<file path="config.mk">
export PLATFORM = ihp-sg13g2
export DESIGN_NAME = swseq_stable_filter
export DESIGN_NICKNAME = d
export VERILOG_FILES = /design/src/rtl/swseq_pkg.sv /design/src/rtl/swseq_stable_filter.sv
export SDC_FILE = /design/constraint.sdc
export NUM_CORES = 1
export LEC_CHECK = 0
export ABC_AREA = 1
export BUFFER_PORTS_ARGS = -buffer_cell sg13g2_buf_2
export CORE_AREA = 22 22 85 88
export DETAILED_ROUTE_END_ITERATION = 16
export DIE_AREA = 0 0 107 110
export PLACE_DENSITY = 0.6
export SKIP_CTS_REPAIR_TIMING = 1
export SLEW_MARGIN = 30
export SYNTH_ARGS = -nofsm -noshare
export SYNTH_HDL_FRONTEND = slang
export SYNTH_SLANG_ARGS = --single-unit
export TNS_END_PERCENT = 50
</file>
<file path="constraint.sdc">
create_clock -name i_clk -period 1.1 [get_ports i_clk]
set_input_delay 0.055 -clock i_clk [delete_from_list [all_inputs] [get_ports i_clk]]
set_output_delay 0.055 -clock i_clk [all_outputs]
set_load 0.005 [all_outputs]
</file>
<file path="src/rtl/swseq_pkg.sv">
// Shared types and constants for the switch sequence checker: FSM states,
// 4-bit pattern encoding {invalid, sw3, sw2, sw1} and 7-segment glyphs.
package swseq_pkg;

   typedef enum logic [1:0] {StIdle, StTrack, StError} state_e;

   localparam logic [3:0] PAT_S0      = 4'b0000;
   localparam logic [3:0] PAT_S1      = 4'b0100;
   localparam logic [3:0] PAT_S2      = 4'b0110;
   localparam logic [3:0] PAT_S3      = 4'b0111;
   localparam logic [3:0] PAT_S4      = 4'b0011;
   localparam logic [3:0] PAT_S5      = 4'b0001;
   localparam logic [3:0] PAT_INVALID = 4'b1000;
   // Never produced by decode, so nothing can match it.
   localparam logic [3:0] PAT_NONE    = 4'b1111;

   localparam logic [31:0] CODE_ILLEGAL = 32'd4;

   localparam logic [6:0] SEG_BLANK = 7'h7F;
   localparam logic [6:0] SEG_E     = 7'h06;

   function automatic logic [3:0] seq_pat(input logic [2:0] idx);
      case (idx)
         3'd0:    return PAT_S0;
         3'd1:    return PAT_S1;
         3'd2:    return PAT_S2;
         3'd3:    return PAT_S3;
         3'd4:    return PAT_S4;
         3'd5:    return PAT_S5;
         default: return PAT_NONE;
      endcase
   endfunction

   function automatic logic [3:0] decode(input logic [31:0] n3, input logic [31:0] n2,
                                         input logic [31:0] n1);
      logic w_ok;
      w_ok = (n3 == 32'd3 || n3 == 32'd0) && (n2 == 32'd2 || n2 == 32'd0) &&
             (n1 == 32'd1 || n1 == 32'd0);
      if (!w_ok) return PAT_INVALID;
      return {1'b0, n3 == 32'd3, n2 == 32'd2, n1 == 32'd1};
   endfunction

   // Active-low gfedcba hex glyphs.
   function automatic logic [6:0] seg_hex(input logic [3:0] v);
      case (v)
         4'h0:    return 7'h40;
         4'h1:    return 7'h79;
         4'h2:    return 7'h24;
         4'h3:    return 7'h30;
         4'h4:    return 7'h19;
         4'h5:    return 7'h12;
         4'h6:    return 7'h02;
         4'h7:    return 7'h78;
         4'h8:    return 7'h00;
         4'h9:    return 7'h10;
         4'hA:    return 7'h08;
         4'hB:    return 7'h03;
         4'hC:    return 7'h46;
         4'hD:    return 7'h21;
         4'hE:    return 7'h06;
         default: return 7'h0E;
      endcase
   endfunction

endpackage

</file>
<file path="src/rtl/swseq_stable_filter.sv">
// Registers the decoded pattern, counts consecutive equal samples and strobes
// once when a pattern different from the last accepted one has held STABLE_CYCLES.
module swseq_stable_filter
   import swseq_pkg::*;
#(
   parameter int unsigned STABLE_CYCLES = 4
) (
   input  logic       i_clk,
   input  logic       i_rst_n,
   input  logic [3:0] i_pat,
   output logic       o_acc,
   output logic [3:0] o_acc_pat
);

   localparam int unsigned CNT_W = $clog2(STABLE_CYCLES + 1);
   localparam logic [CNT_W-1:0] CNT_MAX = CNT_W'(STABLE_CYCLES);

   logic [3:0]       r_pat;
   logic [CNT_W-1:0] r_cnt;
   logic             r_acc;
   logic [3:0]       r_acc_pat;
   logic             r_acc_vld;

   logic [CNT_W-1:0] w_cnt;
   logic             w_acc;

   // r_cnt == 0 after reset, so the first sample always starts a fresh run.
   always_comb begin
      w_cnt = CNT_W'(1);
      if (i_pat == r_pat) begin
         w_cnt = (r_cnt == CNT_MAX) ? CNT_MAX : r_cnt + CNT_W'(1);
      end
      w_acc = (w_cnt == CNT_MAX) && (!r_acc_vld || i_pat != r_acc_pat);
   end

   always_ff @(posedge i_clk) begin
      if (!i_rst_n) begin
         r_pat     <= PAT_S0;
         r_cnt     <= '0;
         r_acc     <= 1'b0;
         r_acc_pat <= PAT_S0;
         r_acc_vld <= 1'b0;
      end else begin
         r_pat <= i_pat;
         r_cnt <= w_cnt;
         r_acc <= w_acc;
         if (w_acc) begin
            r_acc_pat <= i_pat;
            r_acc_vld <= 1'b1;
         end
      end
   end

   assign o_acc     = r_acc;
   assign o_acc_pat = r_acc_pat;

endmodule

</file>
<file path="ihp-sg13g2_excerpts/config.mk">
# Excerpt of ihp-sg13g2/config.mk
# A value set with ?= is a default, which the design's own settings replace.
export DONT_USE_CELLS += \
sg13g2_lgcp_1 \
sg13g2_sighold \
sg13g2_slgcp_1 \
sg13g2_dfrbp_2
export CORE_MARGIN ?= 17.5
export PLACE_DENSITY ?= 0.65
export MIN_ROUTING_LAYER    ?= Metal2
export MAX_ROUTING_LAYER    ?= Metal5
</file>
<file path="ihp-sg13g2_excerpts/tech.lef">
# Excerpt of ihp-sg13g2/lef/sg13g2_tech.lef
LAYER Metal2
  TYPE ROUTING ;
  DIRECTION VERTICAL ;
  PITCH 0.48 ;
  WIDTH 0.20 ;
END Metal2
LAYER Metal3
  TYPE ROUTING ;
  DIRECTION HORIZONTAL ;
  PITCH 0.42 ;
  WIDTH 0.20 ;
END Metal3
LAYER Metal4
  TYPE ROUTING ;
  DIRECTION VERTICAL ;
  PITCH 0.48 ;
  WIDTH 0.20 ;
END Metal4
LAYER Metal5
  TYPE ROUTING ;
  DIRECTION HORIZONTAL ;
  PITCH 0.42 ;
  WIDTH 0.20 ;
END Metal5
# Excerpt of ihp-sg13g2/lef/sg13g2_stdcell.lef
SITE CoreSite
  CLASS CORE ;
  SIZE 0.48 BY 3.78 ;
END CoreSite
</file>
<file path="ihp-sg13g2_excerpts/setRC.tcl">
# Excerpt of ihp-sg13g2/setRC.tcl
# Resistance in kohm and capacitance in pF, per um of wire. Final timing uses extracted values instead.
set_layer_rc -layer Metal2 -resistance 2.53519E-03 -capacitance 1.69121E-04
set_layer_rc -layer Metal3 -resistance 1.54329E-03 -capacitance 1.82832E-04
set_layer_rc -layer Metal4 -resistance 6.31424E-04 -capacitance 1.66454E-04
set_layer_rc -layer Metal5 -resistance 6.84051E-04 -capacitance 8.57431E-05
set_wire_rc -signal -resistance 2.07259E-03 -capacitance 1.73072E-04
set_wire_rc -clock -resistance 2.48603E-03 -capacitance 1.44812E-04
</file>
<file path="ihp-sg13g2_excerpts/cells.lib">
/* Parts of the Liberty data used for synthesis and timing (excerpt, values as in the source). It
   holds, for a selection of cell families, the type with the most total area after synthesis (run
   1). It also covers part of the worst setup path after layout (run 1). Some of that path's arcs
   have their delay table, with only the index points near the path's slews and loads. Everything
   else is left out. */
/* ihp-sg13g2/lib/sg13g2_stdcell_typ_1p20V_25C.lib */
library (sg13g2_stdcell_typ_1p20V_25C) {
  delay_model : table_lookup;
  capacitive_load_unit (1,pf);
  leakage_power_unit : "1pW";
  time_unit : "1ns";
  voltage_unit : "1V";
  nom_temperature : 25;
  nom_voltage : 1.2;
  operating_conditions (sg13g2_stdcell_typ_1p20V_25C) {
    process : 1;
    temperature : 25;
    voltage : 1.2;
  }
  lu_table_template (TIMING_DELAY_7x7ds1) {
    variable_1 : input_net_transition;
    variable_2 : total_output_net_capacitance;
  }
  cell (sg13g2_a21oi_1) {
    area : 9.072;
    pin (Y) {
      direction : "output";
      function : "!((A1*A2)+B1)";
      timing () {
        related_pin : "A1";
        timing_sense : negative_unate;
        timing_type : combinational;
        cell_rise (TIMING_DELAY_7x7ds1) {
          index_1 ("0.0186, 0.0966");
          index_2 ("0.001, 0.0234");
          values ( \
            "0.0469102, 0.178703", \
            "0.0726478, 0.211162" \
          );
        }
      }
    }
    pin (A1) {
      direction : "input";
      capacitance : 0.00301392;
      rise_capacitance : 0.00298592;
      fall_capacitance : 0.00304192;
    }
    pin (A2) {
      direction : "input";
      capacitance : 0.00304949;
      rise_capacitance : 0.00309582;
      fall_capacitance : 0.00300316;
    }
    pin (B1) {
      direction : "input";
      capacitance : 0.00287829;
      rise_capacitance : 0.0029488;
      fall_capacitance : 0.00280779;
    }
  }
  cell (sg13g2_buf_1) {
    area : 7.2576;
    pin (X) {
      direction : "output";
      function : "A";
      timing () {
        related_pin : "A";
        timing_sense : positive_unate;
        timing_type : combinational;
        cell_fall (TIMING_DELAY_7x7ds1) {
          index_1 ("0.0186, 0.0966");
          index_2 ("0.001, 0.0234, 0.039");
          values ( \
            "0.0526983, 0.107891, 0.142774", \
            "0.0854813, 0.142136, 0.177085" \
          );
        }
      }
    }
    pin (A) {
      direction : "input";
      capacitance : 0.00226339;
      rise_capacitance : 0.00229273;
      fall_capacitance : 0.00223405;
    }
  }
  cell (sg13g2_buf_4) {
    area : 14.5152;
    pin (X) {
      direction : "output";
      function : "A";
      timing () {
        related_pin : "A";
        timing_sense : positive_unate;
        timing_type : combinational;
        cell_fall (TIMING_DELAY_7x7ds1) {
          index_1 ("0.0186, 0.0966");
          index_2 ("0.001, 0.0936");
          values ( \
            "0.0624446, 0.126646", \
            "0.0998451, 0.165055" \
          );
        }
      }
    }
    pin (A) {
      direction : "input";
      capacitance : 0.00370215;
      rise_capacitance : 0.0038592;
      fall_capacitance : 0.00354511;
    }
  }
  cell (sg13g2_dfrbpq_1) {
    area : 48.9888;
    cell_leakage_power : 510.516;
    pin (Q) {
      direction : "output";
      function : "IQ";
      timing () {
        related_pin : "CLK";
        timing_sense : non_unate;
        timing_type : rising_edge;
        cell_rise (TIMING_DELAY_7x7ds1) {
          index_1 ("0.0186, 0.0966");
          index_2 ("0.001, 0.0234");
          values ( \
            "0.156312, 0.221556", \
            "0.193883, 0.259702" \
          );
        }
      }
    }
    pin (CLK) {
      direction : "input";
      capacitance : 0.00276968;
      rise_capacitance : 0.00296935;
      fall_capacitance : 0.00253673;
    }
    pin (D) {
      direction : "input";
      capacitance : 0.00141962;
      rise_capacitance : 0.00140953;
      fall_capacitance : 0.00142972;
    }
    pin (RESET_B) {
      direction : "input";
      capacitance : 0.00508666;
      rise_capacitance : 0.00509659;
      fall_capacitance : 0.00507838;
    }
    ff (IQ,IQN) {
      clear : "RESET_B'";
      clocked_on : "CLK";
      next_state : "D";
    }
  }
  cell (sg13g2_inv_1) {
    area : 5.4432;
    cell_leakage_power : 63.0032;
    pin (Y) {
      direction : "output";
      function : "!(A)";
    }
    pin (A) {
      direction : "input";
      capacitance : 0.00286745;
      rise_capacitance : 0.0029192;
      fall_capacitance : 0.00281571;
    }
  }
  cell (sg13g2_nand2_1) {
    area : 7.2576;
    cell_leakage_power : 81.2456;
    pin (Y) {
      direction : "output";
      function : "!(A*B)";
    }
    pin (A) {
      direction : "input";
      capacitance : 0.00288593;
      rise_capacitance : 0.00292764;
      fall_capacitance : 0.00284422;
    }
    pin (B) {
      direction : "input";
      capacitance : 0.00297812;
      rise_capacitance : 0.00309603;
      fall_capacitance : 0.0028602;
    }
  }
  cell (sg13g2_nand2_2) {
    area : 10.8864;
    pin (Y) {
      direction : "output";
      function : "!(A*B)";
      timing () {
        related_pin : "A";
        timing_sense : negative_unate;
        timing_type : combinational;
        cell_fall (TIMING_DELAY_7x7ds1) {
          index_1 ("0.0186, 0.0966, 0.174");
          index_2 ("0.001, 0.0468");
          values ( \
            "0.027759, 0.128487", \
            "0.0486642, 0.169885", \
            "0.0604594, 0.205843" \
          );
        }
      }
    }
    pin (A) {
      direction : "input";
      capacitance : 0.00559162;
      rise_capacitance : 0.00568422;
      fall_capacitance : 0.00549903;
    }
    pin (B) {
      direction : "input";
      capacitance : 0.00571313;
      rise_capacitance : 0.00595231;
      fall_capacitance : 0.00547395;
    }
  }
  cell (sg13g2_nor3_2) {
    area : 16.3296;
    pin (Y) {
      direction : "output";
      function : "!(A+B+C)";
      timing () {
        related_pin : "B";
        timing_sense : negative_unate;
        timing_type : combinational;
        cell_rise (TIMING_DELAY_7x7ds1) {
          index_1 ("0.0186, 0.0966");
          index_2 ("0.001, 0.0468, 0.078");
          values ( \
            "0.0646975, 0.269395, 0.406645", \
            "0.0892436, 0.298488, 0.43628" \
          );
        }
      }
    }
    pin (A) {
      direction : "input";
      capacitance : 0.00575969;
      rise_capacitance : 0.00569391;
      fall_capacitance : 0.00582547;
    }
    pin (B) {
      direction : "input";
      capacitance : 0.0057518;
      rise_capacitance : 0.00575015;
      fall_capacitance : 0.00575344;
    }
    pin (C) {
      direction : "input";
      capacitance : 0.00557185;
      rise_capacitance : 0.00574315;
      fall_capacitance : 0.00540054;
    }
  }
  cell (sg13g2_xnor2_1) {
    area : 14.5152;
    cell_leakage_power : 194.767;
    pin (Y) {
      direction : "output";
      function : "!(A^B)";
      timing () {
        related_pin : "B";
        timing_sense : non_unate;
        timing_type : combinational;
        cell_rise (TIMING_DELAY_7x7ds1) {
          index_1 ("0.0186, 0.0966, 0.174");
          index_2 ("0.001, 0.0234");
          values ( \
            "0.04714, 0.18021", \
            "0.0754391, 0.216223", \
            "0.0931871, 0.250497" \
          );
        }
      }
    }
    pin (A) {
      direction : "input";
      capacitance : 0.00562179;
      rise_capacitance : 0.00565498;
      fall_capacitance : 0.0055886;
    }
    pin (B) {
      direction : "input";
      capacitance : 0.00508831;
      rise_capacitance : 0.00510961;
      fall_capacitance : 0.00506701;
    }
  }
}
</file>
* Cells and area after synthesis (run 1), for the excerpt's cell types
** Cells by type
- dfrbpq_1 :: count 13, total area 636.9 µm²
- nand2_1 :: count 11, total area 79.8 µm²
- xnor2_1 :: count 5, total area 72.6 µm²
- inv_1 :: count 12, total area 65.3 µm²
- nand2_2 :: count 2, total area 21.8 µm²
- a21oi_1 :: count 2, total area 18.1 µm²
- nor3_2 :: count 1, total area 16.3 µm²
- buf_1 :: count 1, total area 7.3 µm²
- other types (8) :: count 26, total area 263.1 µm²
- all cells :: count 73, total area 1181.2 µm²

* Slew, load and delay along the final worst setup path (run 1)
Extracted parasitics: loads include the wires, and delays are computed at the effective capacitance, not at the whole load.
** Start of the path
- Kind :: register to register
- Clock arrival at the launching flip-flop :: 0.1778 ns
** Arcs
- dfrbpq_1 :: timing arc CLK->Q, transitions rise->rise, wire delay to the input 0.0000 ns, slew at the input 0.0830 ns, fanout 1, load capacitance 0.0067 pF, cell delay 0.2040 ns, output arrival 0.3819 ns
- xnor2_1 :: timing arc B->Y, transitions rise->rise, wire delay to the input 0.0001 ns, slew at the input 0.0377 ns, fanout 1, load capacitance 0.0097 pF, cell delay 0.1066 ns, output arrival 0.4885 ns
- nand2_2 :: timing arc A->Y, transitions rise->fall, wire delay to the input 0.0002 ns, slew at the input 0.1076 ns, fanout 3, load capacitance 0.0148 pF, cell delay 0.0880 ns, output arrival 0.5766 ns
- nor3_2 :: timing arc B->Y, transitions fall->rise, wire delay to the input 0.0001 ns, slew at the input 0.0675 ns, fanout 2, load capacitance 0.0091 pF, cell delay 0.1168 ns, output arrival 0.6935 ns
- nand3_1 :: timing arc B->Y, transitions rise->fall, wire delay to the input 0.0001 ns, slew at the input 0.0959 ns, fanout 1, load capacitance 0.0046 pF, cell delay 0.1018 ns, output arrival 0.7954 ns
- buf_4 :: timing arc A->X, transitions fall->fall, wire delay to the input 0.0000 ns, slew at the input 0.0679 ns, fanout 5, load capacitance 0.0266 pF, cell delay 0.1038 ns, output arrival 0.8993 ns
- buf_1 :: timing arc A->X, transitions fall->fall, wire delay to the input 0.0001 ns, slew at the input 0.0352 ns, fanout 2, load capacitance 0.0078 pF, cell delay 0.0766 ns, output arrival 0.9760 ns
- a21oi_1 :: timing arc A1->Y, transitions fall->rise, wire delay to the input 0.0001 ns, slew at the input 0.0336 ns, fanout 1, load capacitance 0.0020 pF, cell delay 0.0575 ns, output arrival 1.0335 ns
** End of the path
- Arrival :: 1.0336 ns
- Required time :: 1.1638 ns
- Setup slack :: 0.1303 ns

==> key figures, run 1 <==
Synthesis
  – Netlist cell types: 16
  – Most area-consuming cells after synthesis: dfrbpq_1, nand2_1, xnor2_1, xor2_1, inv_1
  – Top-count cell post-synth: dfrbpq_1
  – Commonest cells post-synth: dfrbpq_1, inv_1, nand2_1
  – Largest area contributor in the netlist: dfrbpq_1
  – Cell count after synthesis: 73
  – Yosys warns: 1
  – Synthesized cell area: 1180 µm²
  – Syn avg cell area: 16.2 µm²
  – Top cell type's share of synthesized area: 0.539
  – Top FF cell, synth: dfrbpq_1
  – Part of the Yosys area used for sequential elements: 0.539
  – #FFs+latches synth: 13

Floorplan
  – Core Rows: 17
  – Initial Util: 0.292
  – DIE WIDTH: 107 µm
  – Die H: 110 µm
  – Core ar.: 4040 µm²
  – Well-Tap Cells: 0
  – Top Ports: 11
  – Die area: 11800 µm²

Pwr
  – Flop pwr share: 0.759
  – Pwr/cell area: 591 nW/µm²
  – Clock Power Share: 0.180
  – Net Sw Frac: 0.153
  – Combinational power share: 0.061
  – VDD IR max: 2.77 mV
  – Net Switching: 130 µW
  – Pleak: 0.162 µW
  – P_int: 719 µW

Routing
  – # DRC: 0
  – DRT Wirelength: 1770 µm
  – DRT Pass-1 Iters: 4
  – Initial DRC count: 17
  – Vias: 493
  – Routed len/inst: 17.0 µm
  – Detail Route Antenna Nets: 0
  – Vias per cell: 4.74

Hold path
  – Hold Crit Class: input port to flip-flop
  – Worst Hold Path EP: r_pat[0]$_SDFF_PN0_
  – Hold depth: 3
  – Hold Startpoint: i_pat[0]

Clocking
  – H-tree levels: 1
  – Worst-Skew Late Latency: 0.18 ns
  – Total CTS buffers: 3
  – Clock slew at the register clock pins of the worst setup and hold paths: 0.08 ns
  – Num Clock Sinks: 13
  – Max clock buf depth: 2
  – TritonCTS clock tree: done
  – Root buffer cell: buf_2

Place
  – Dpl cells: 98
  – Placed cell area: 1380 µm²
  – Post-Place Worst Slack: 0.0476 ns
  – Post-DP HPWL: 1400 µm
  – IO buf count: 10
  – RD Place Congestion: 0.481

Global route
  – Initial antenna violation count: 0
  – Tot GR Track Use: 0.0236
  – GR Layer Usage Metal2: 0.0641
  – Gr ovfl total: 0
  – GR Util Metal4: 0
  – Busiest grt layer: Metal2
  – Vias in the first global route: 514
  – GRT Metal3 Usage: 0.0338
  – Largest net degree at the start of global routing: 9
  – First-pass GRT wire length: 2950 µm

STA
  – Worst-Margin Slew: 0.147 ns
  – Final WS setup: 0.130 ns
  – RSZ-0062 raised after global routing: no
  – Max Fclk: 1030 MHz
  – Setup-failing EPs final: 0
  – Period utilization: 0.882
  – Post-route setup TNS: 0 ns
  – Min cycle time layout: 0.970 ns
  – Max-fanout violation count: 0
  – Layout Skew: 0.0158 ns
  – Slew HR: 0.941
  – Final hold violations: 0
  – Slew Limit Fails: 0

Finish
  – Final Non-Filler Cells: 104
  – Core Util, Final: 0.355
  – # nets final: 111
  – Ant diodes: 0
  – Fraction of layout instances using a drive strength above 1: 0.163
  – Area grow syn2layout: 21.5%
  – Post-route cell area: 1440 µm²

Setup path
  – CP peak stage delay: 0.20 ns
  – CP required: 1.16 ns
  – Reg2reg setup slack: 0.13 ns
  – Critical path type: flip-flop to flip-flop
  – Crit path DAT: 1.03 ns
  – Type of destination of the critical path: flip-flop
  – Startpoint types: flip-flop
  – CP Cell Sequence: xnor2_1 > nand2_2 > nor3_2 > nand3_1 > buf_4 > buf_1 > a21oi_1
  – Reg2reg path depth: 7
  – Slowest CP cell: dfrbpq_1
  – R2r startpoint: r_pat[0]$_SDFF_PN0_
  – Crit-path max FO: 5
  – Crit Reg-Reg Endpoint: r_acc_vld$_SDFFE_PN0P_

Flow run
  – Max-cap violations: 0

Status
  – Status: finished, final reports clean
==> registers in the layout (all words and copies together) (netlist names) <==
name	flops
o_acc_pat	4
r_pat	4
r_acc_vld	1
o_acc	1
r_cnt	3
==> metal layers <==
layer | wire length, µm | vias up
Metal2 | 952 | 200
Metal4 | 41 | 0
Metal1 | - | 283
Metal3 | 777 | 10
Metal5 | 0 | -
==> critical path, delay by kind of cell (launching register included) <==
family,cells,cell delay (ns)
buf+inv,2,0.18
compound gates,1,0.06
xor+xnor,1,0.11
flops,1,0.20
simple gates,3,0.31
==> power groups by stage <==
stage / Clock [µW] / Sequential, µW / Combinational [µW]
detailed placement: 0 / 658 / 51.4
finish: 153 / 644 / 51.7
CTS: 162 / 643 / 51.7
floorplan: 0 / 657 / 34.8
global route: 182 / 642 / 59.4
global placement: 0 / 658 / 50.9
==> cells by family after synthesis <==
logic type / Yosys count / synth area share
AO/OA/AOI/OAI: 2 / 0.0154
flip-flops: 13 / 0.539
XOR/XNOR: 10 / 0.123
AND/OR/NAND/NOR: 34 / 0.255
buffers and inverters: 13 / 0.0614
other: 1 / 0.00614
==> cells in the final DEF, fill, tap and decap left out <==
cell,instances
nor2b_1,4
xor2_1,5
buf_1,5
nor3_2,1
dfrbpq_1,13
buf_2,13
nand3_1,1
nor4_1,2
tiehi,13
nor2_1,5
nand2_2,2
a21oi_1,2
nand2b_1,4
xnor2_1,5
nand4_1,4
buf_4,1
inv_1,13
nand2_1,11
==> metrics by stage <==
stage | hold slack [ns] | total power (µW)
3_3_place_gp | 0.228 | 709
6_report | 0.0350 | 849
3_5_place_dp | 0.230 | 709
5_1_grt | 0.0174 | 883
4_1_cts | 0.0265 | 857
2_1_floorplan | 0.134 | 692
==> worst max path at each step <==
stage / from / end
final: r_pat[0]$_SDFF_PN0_ / r_acc_vld$_SDFFE_PN0P_
after global routing: r_pat[0]$_SDFF_PN0_ / o_acc_pat[0]$_SDFFE_PN0P_
after CTS: r_pat[0]$_SDFF_PN0_ / o_acc_pat[1]$_SDFFE_PN0P_
after detailed placement: r_cnt[1]$_SDFF_PN0_ / o_acc_pat[1]$_SDFFE_PN0P_
after global placement: r_pat[0]$_SDFF_PN0_ / o_acc_pat[2]$_SDFFE_PN0P_
after floorplan: r_cnt[1]$_SDFF_PN0_ / o_acc_pat[0]$_SDFFE_PN0P_
==> cell type report <==
| cell class | instances | area, µm² |
|---|---|---|
| inverters | 12 | 65.3 |
| clock buffers | 3 | 27.2 |
| fillers | 285 | 2610 |
| repair buffers | 16 | 142 |
| multi-input cells | 46 | 464 |
| flip-flops and latches | 13 | 637 |
| clock inverters | 1 | 5.44 |
| tie cells | 13 | 94.3 |
(Power assumes the default switching activity.)
==> inputs of run 2 (changes only) <==
Settings changed: CELL_PAD_IN_SITES_DETAIL_PLACEMENT from default to 2, CELL_PAD_IN_SITES_GLOBAL_PLACEMENT from default to 2, CORE_AREA 22 22 85 88 to 25 25 88 91, DIE_AREA 0 0 107 110 to 0 0 113 116, HOLD_SLACK_MARGIN from default to 0.08, PLACE_DENSITY 0.6 to 0.8.
==> run 2 against run 1 <==
  * Final cell count up 4.8%
  * Sequential share of layout area down 2.5 points
  * Utilization up 2.6 points
  * Setup slack worse by 0.044 ns
  * Largest cell class unchanged
  * Via count up 1.6%
  * Highest routed layer is now Metal3
  * Global-route usage up 0.17 points
==> key figures, run 2 (synthesis results as in run 1) <==
Floorplan
  – Top Ports: 11 (unchanged)
  – Initial Util: 0.295 (+0.00225)
  – Die H: 116 µm (+5.5%)
  – DIE WIDTH: 113 µm (+5.6%)
  – Core ar.: 4010 µm² (-0.76%)
  – Core Rows: 17 (unchanged)
  – Well-Tap Cells: 0 (unchanged)
  – Die area: 13100 µm² (+11%)

Setup path
  – CP Cell Sequence: xnor2_1 > nand2_2 > nor3_2 > nand3_1 > buf_4 > nand2b_1 > nor2b_1
  – CP peak stage delay: 0.21 ns (about the same)
  – Reg2reg path depth: 7 (unchanged)
  – Crit-path max FO: 5 (unchanged)
  – Type of destination of the critical path: flip-flop
  – Slowest CP cell: dfrbpq_1
  – Cell count along the critical path: 7 (unchanged)
  – Critical path type: flip-flop to flip-flop
  – Startpoint types: flip-flop
  – Critical path buffers and inverters: 1 (-1)
  – Crit path DAT: 1.07 ns (+0.04 ns)
  – CP required: 1.16 ns (about the same)
  – Crit path max-delay family: simple AND/OR/NAND/NOR gates

Pwr
  – Pleak: 0.156 µW (-3.9%)
  – VDD IR max: 2.02 mV (-27%)
  – Pwr/cell area: 574 nW/µm² (-2.9%)
  – Design Power: 877 µW (+3.3%)

Hold path
  – Hold depth: 4 (+1)
  – Hold Crit Class: input port to flip-flop

Flow run
  – Max-cap violations: 0 (unchanged)

Clocking
  – TritonCTS clock tree: done
  – Worst-Skew Late Latency: 0.19 ns (about the same)
  – Total CTS buffers: 3 (unchanged)
  – Num Clock Sinks: 13 (unchanged)
  – H-tree levels: 1 (unchanged)
  – Root buffer cell: buf_2
  – Clock slew at the register clock pins of the worst setup and hold paths: 0.09 ns (about the same)
  – Max clock buf depth: 2 (unchanged)

Routing
  – Metal2 Routed Length: 1550 µm (+63%)
  – Vias: 501 (+1.6%)
  – # DRC: 0 (unchanged)
  – Detail Route Antenna Nets: 0 (unchanged)
  – DRT Pass-1 Iters: 3 (-1)
  – Initial DRC count: 23 (+6)
  – Metal4 WL: 0 µm (-100%)
  – Routed len/inst: 21.5 µm (+26%)
  – Vias per cell: 4.60 (-3.0%)
  – DRT Wirelength: 2350 µm (+33%)
  – Metal3 WL: 798 µm (+2.7%)

Global route
  – Largest net degree at the start of global routing: 8 (-1)
  – Initial antenna violation count: 0 (unchanged)
  – Tot GR Track Use: 0.0253 (+0.00165)
  – Gr ovfl total: 0 (unchanged)
  – First-pass GRT wire length: 3510 µm (+19%)
  – Vias in the first global route: 545 (+6.0%)

Place
  – Post-Place Worst Slack: 0.0256 ns (-0.0220 ns)
  – IO buf count: 10 (unchanged)
  – Post-DP HPWL: 1730 µm (+23%)
  – RD Place Congestion: 0.464 (-3.6%)

STA
  – Worst-Margin Slew: 0.131 ns (-0.0163 ns)
  – Period utilization: 0.922 (+0.0403)
  – Final hold violations: 0 (unchanged)
  – Layout Skew: 0.0125 ns (-0.00326 ns)
  – Worst hold margin: 0.153 ns (+0.118 ns)
  – Slew HR: 0.948 (+0.00649)
  – Final WS setup: 0.0860 ns (-0.0443 ns)
  – Post-route setup TNS: 0 ns (unchanged)
  – Max-fanout violation count: 0 (unchanged)
  – Min cycle time layout: 1.01 ns (+0.0443 ns)
  – Slew Limit Fails: 0 (unchanged)
  – Setup-failing EPs final: 0 (unchanged)
  – Max Fclk: 986 MHz (-4.4%)

Finish
  – Most frequent cells in the layout: buf_2, inv_1, tiehi, nand2_1, dfrbpq_1
  – # nets final: 116 (+4.5%)
  – Most common cell after layout, fill and taps aside: buf_2
  – Ant diodes: 0 (unchanged)
  – Fraction of layout instances using a drive strength above 1: 0.202 (+0.0384)
  – Area grow syn2layout: 29.3%

Status
  – Status: finished, final reports clean
run 2: cell count changes in the layout (fill, tap and decap cells not counted), sizes merged:
| cell | delta |
|---|---|
| dlygate4sd3 | +5 |
run 2: layer usage:
layer   part of all wire  GRT usage
Metal5                 0          0
Metal4                 0          0
Metal3              0.34     0.0314
Metal2              0.66     0.0742
run 2: report_power, final:
part           switching (µW)  internal (µW)  total, µW
clock network             108           57.9        166
logic                    35.9           30.9       66.8
registers                3.37            641        645
run 2: final cells by class:
class                      count  area (µm²)
fill                         293        2480
sequential                    13         640
multi-input combinational     46         468
timing repair buffer          21         227
tie                           13        94.3
inverter                      12        65.3
clock buffer                   3        27.2
clock inverter                 1        5.44
run 2: worst register-to-register path, stage by stage, from the launching register on:
cell and delay, ns:
dfrbpq_1 0.21, xnor2_1 0.10, nand2_2 0.08, nor3_2 0.12, nand3_1 0.12, buf_4 0.12, nand2b_1 0.04, nor2b_1 0.10
run 2: worst paths after layout:
kind / slack (ns) / endpoint / start
setup / recovery: 0.09 / o_acc_pat[3]$_SDFFE_PN0P_ / r_pat[1]$_SDFF_PN0_
hold / removal: 0.15 / r_cnt[1]$_SDFF_PN0_ / i_pat[3]
hold reg to reg: 0.31 / r_acc_vld$_SDFFE_PN0P_ / r_acc_vld$_SDFFE_PN0P_
setup reg to reg: 0.09 / o_acc_pat[3]$_SDFFE_PN0P_ / r_pat[1]$_SDFF_PN0_
run 2: through the flow:
step	std cells	cell area (µm²)	utilization
floorplan	85	1270	-
global placement	98	1380	0.344
detailed placement	98	1380	0.344
CTS	102	1410	0.352
global route	109	1530	0.381
finish	109	1530	0.381
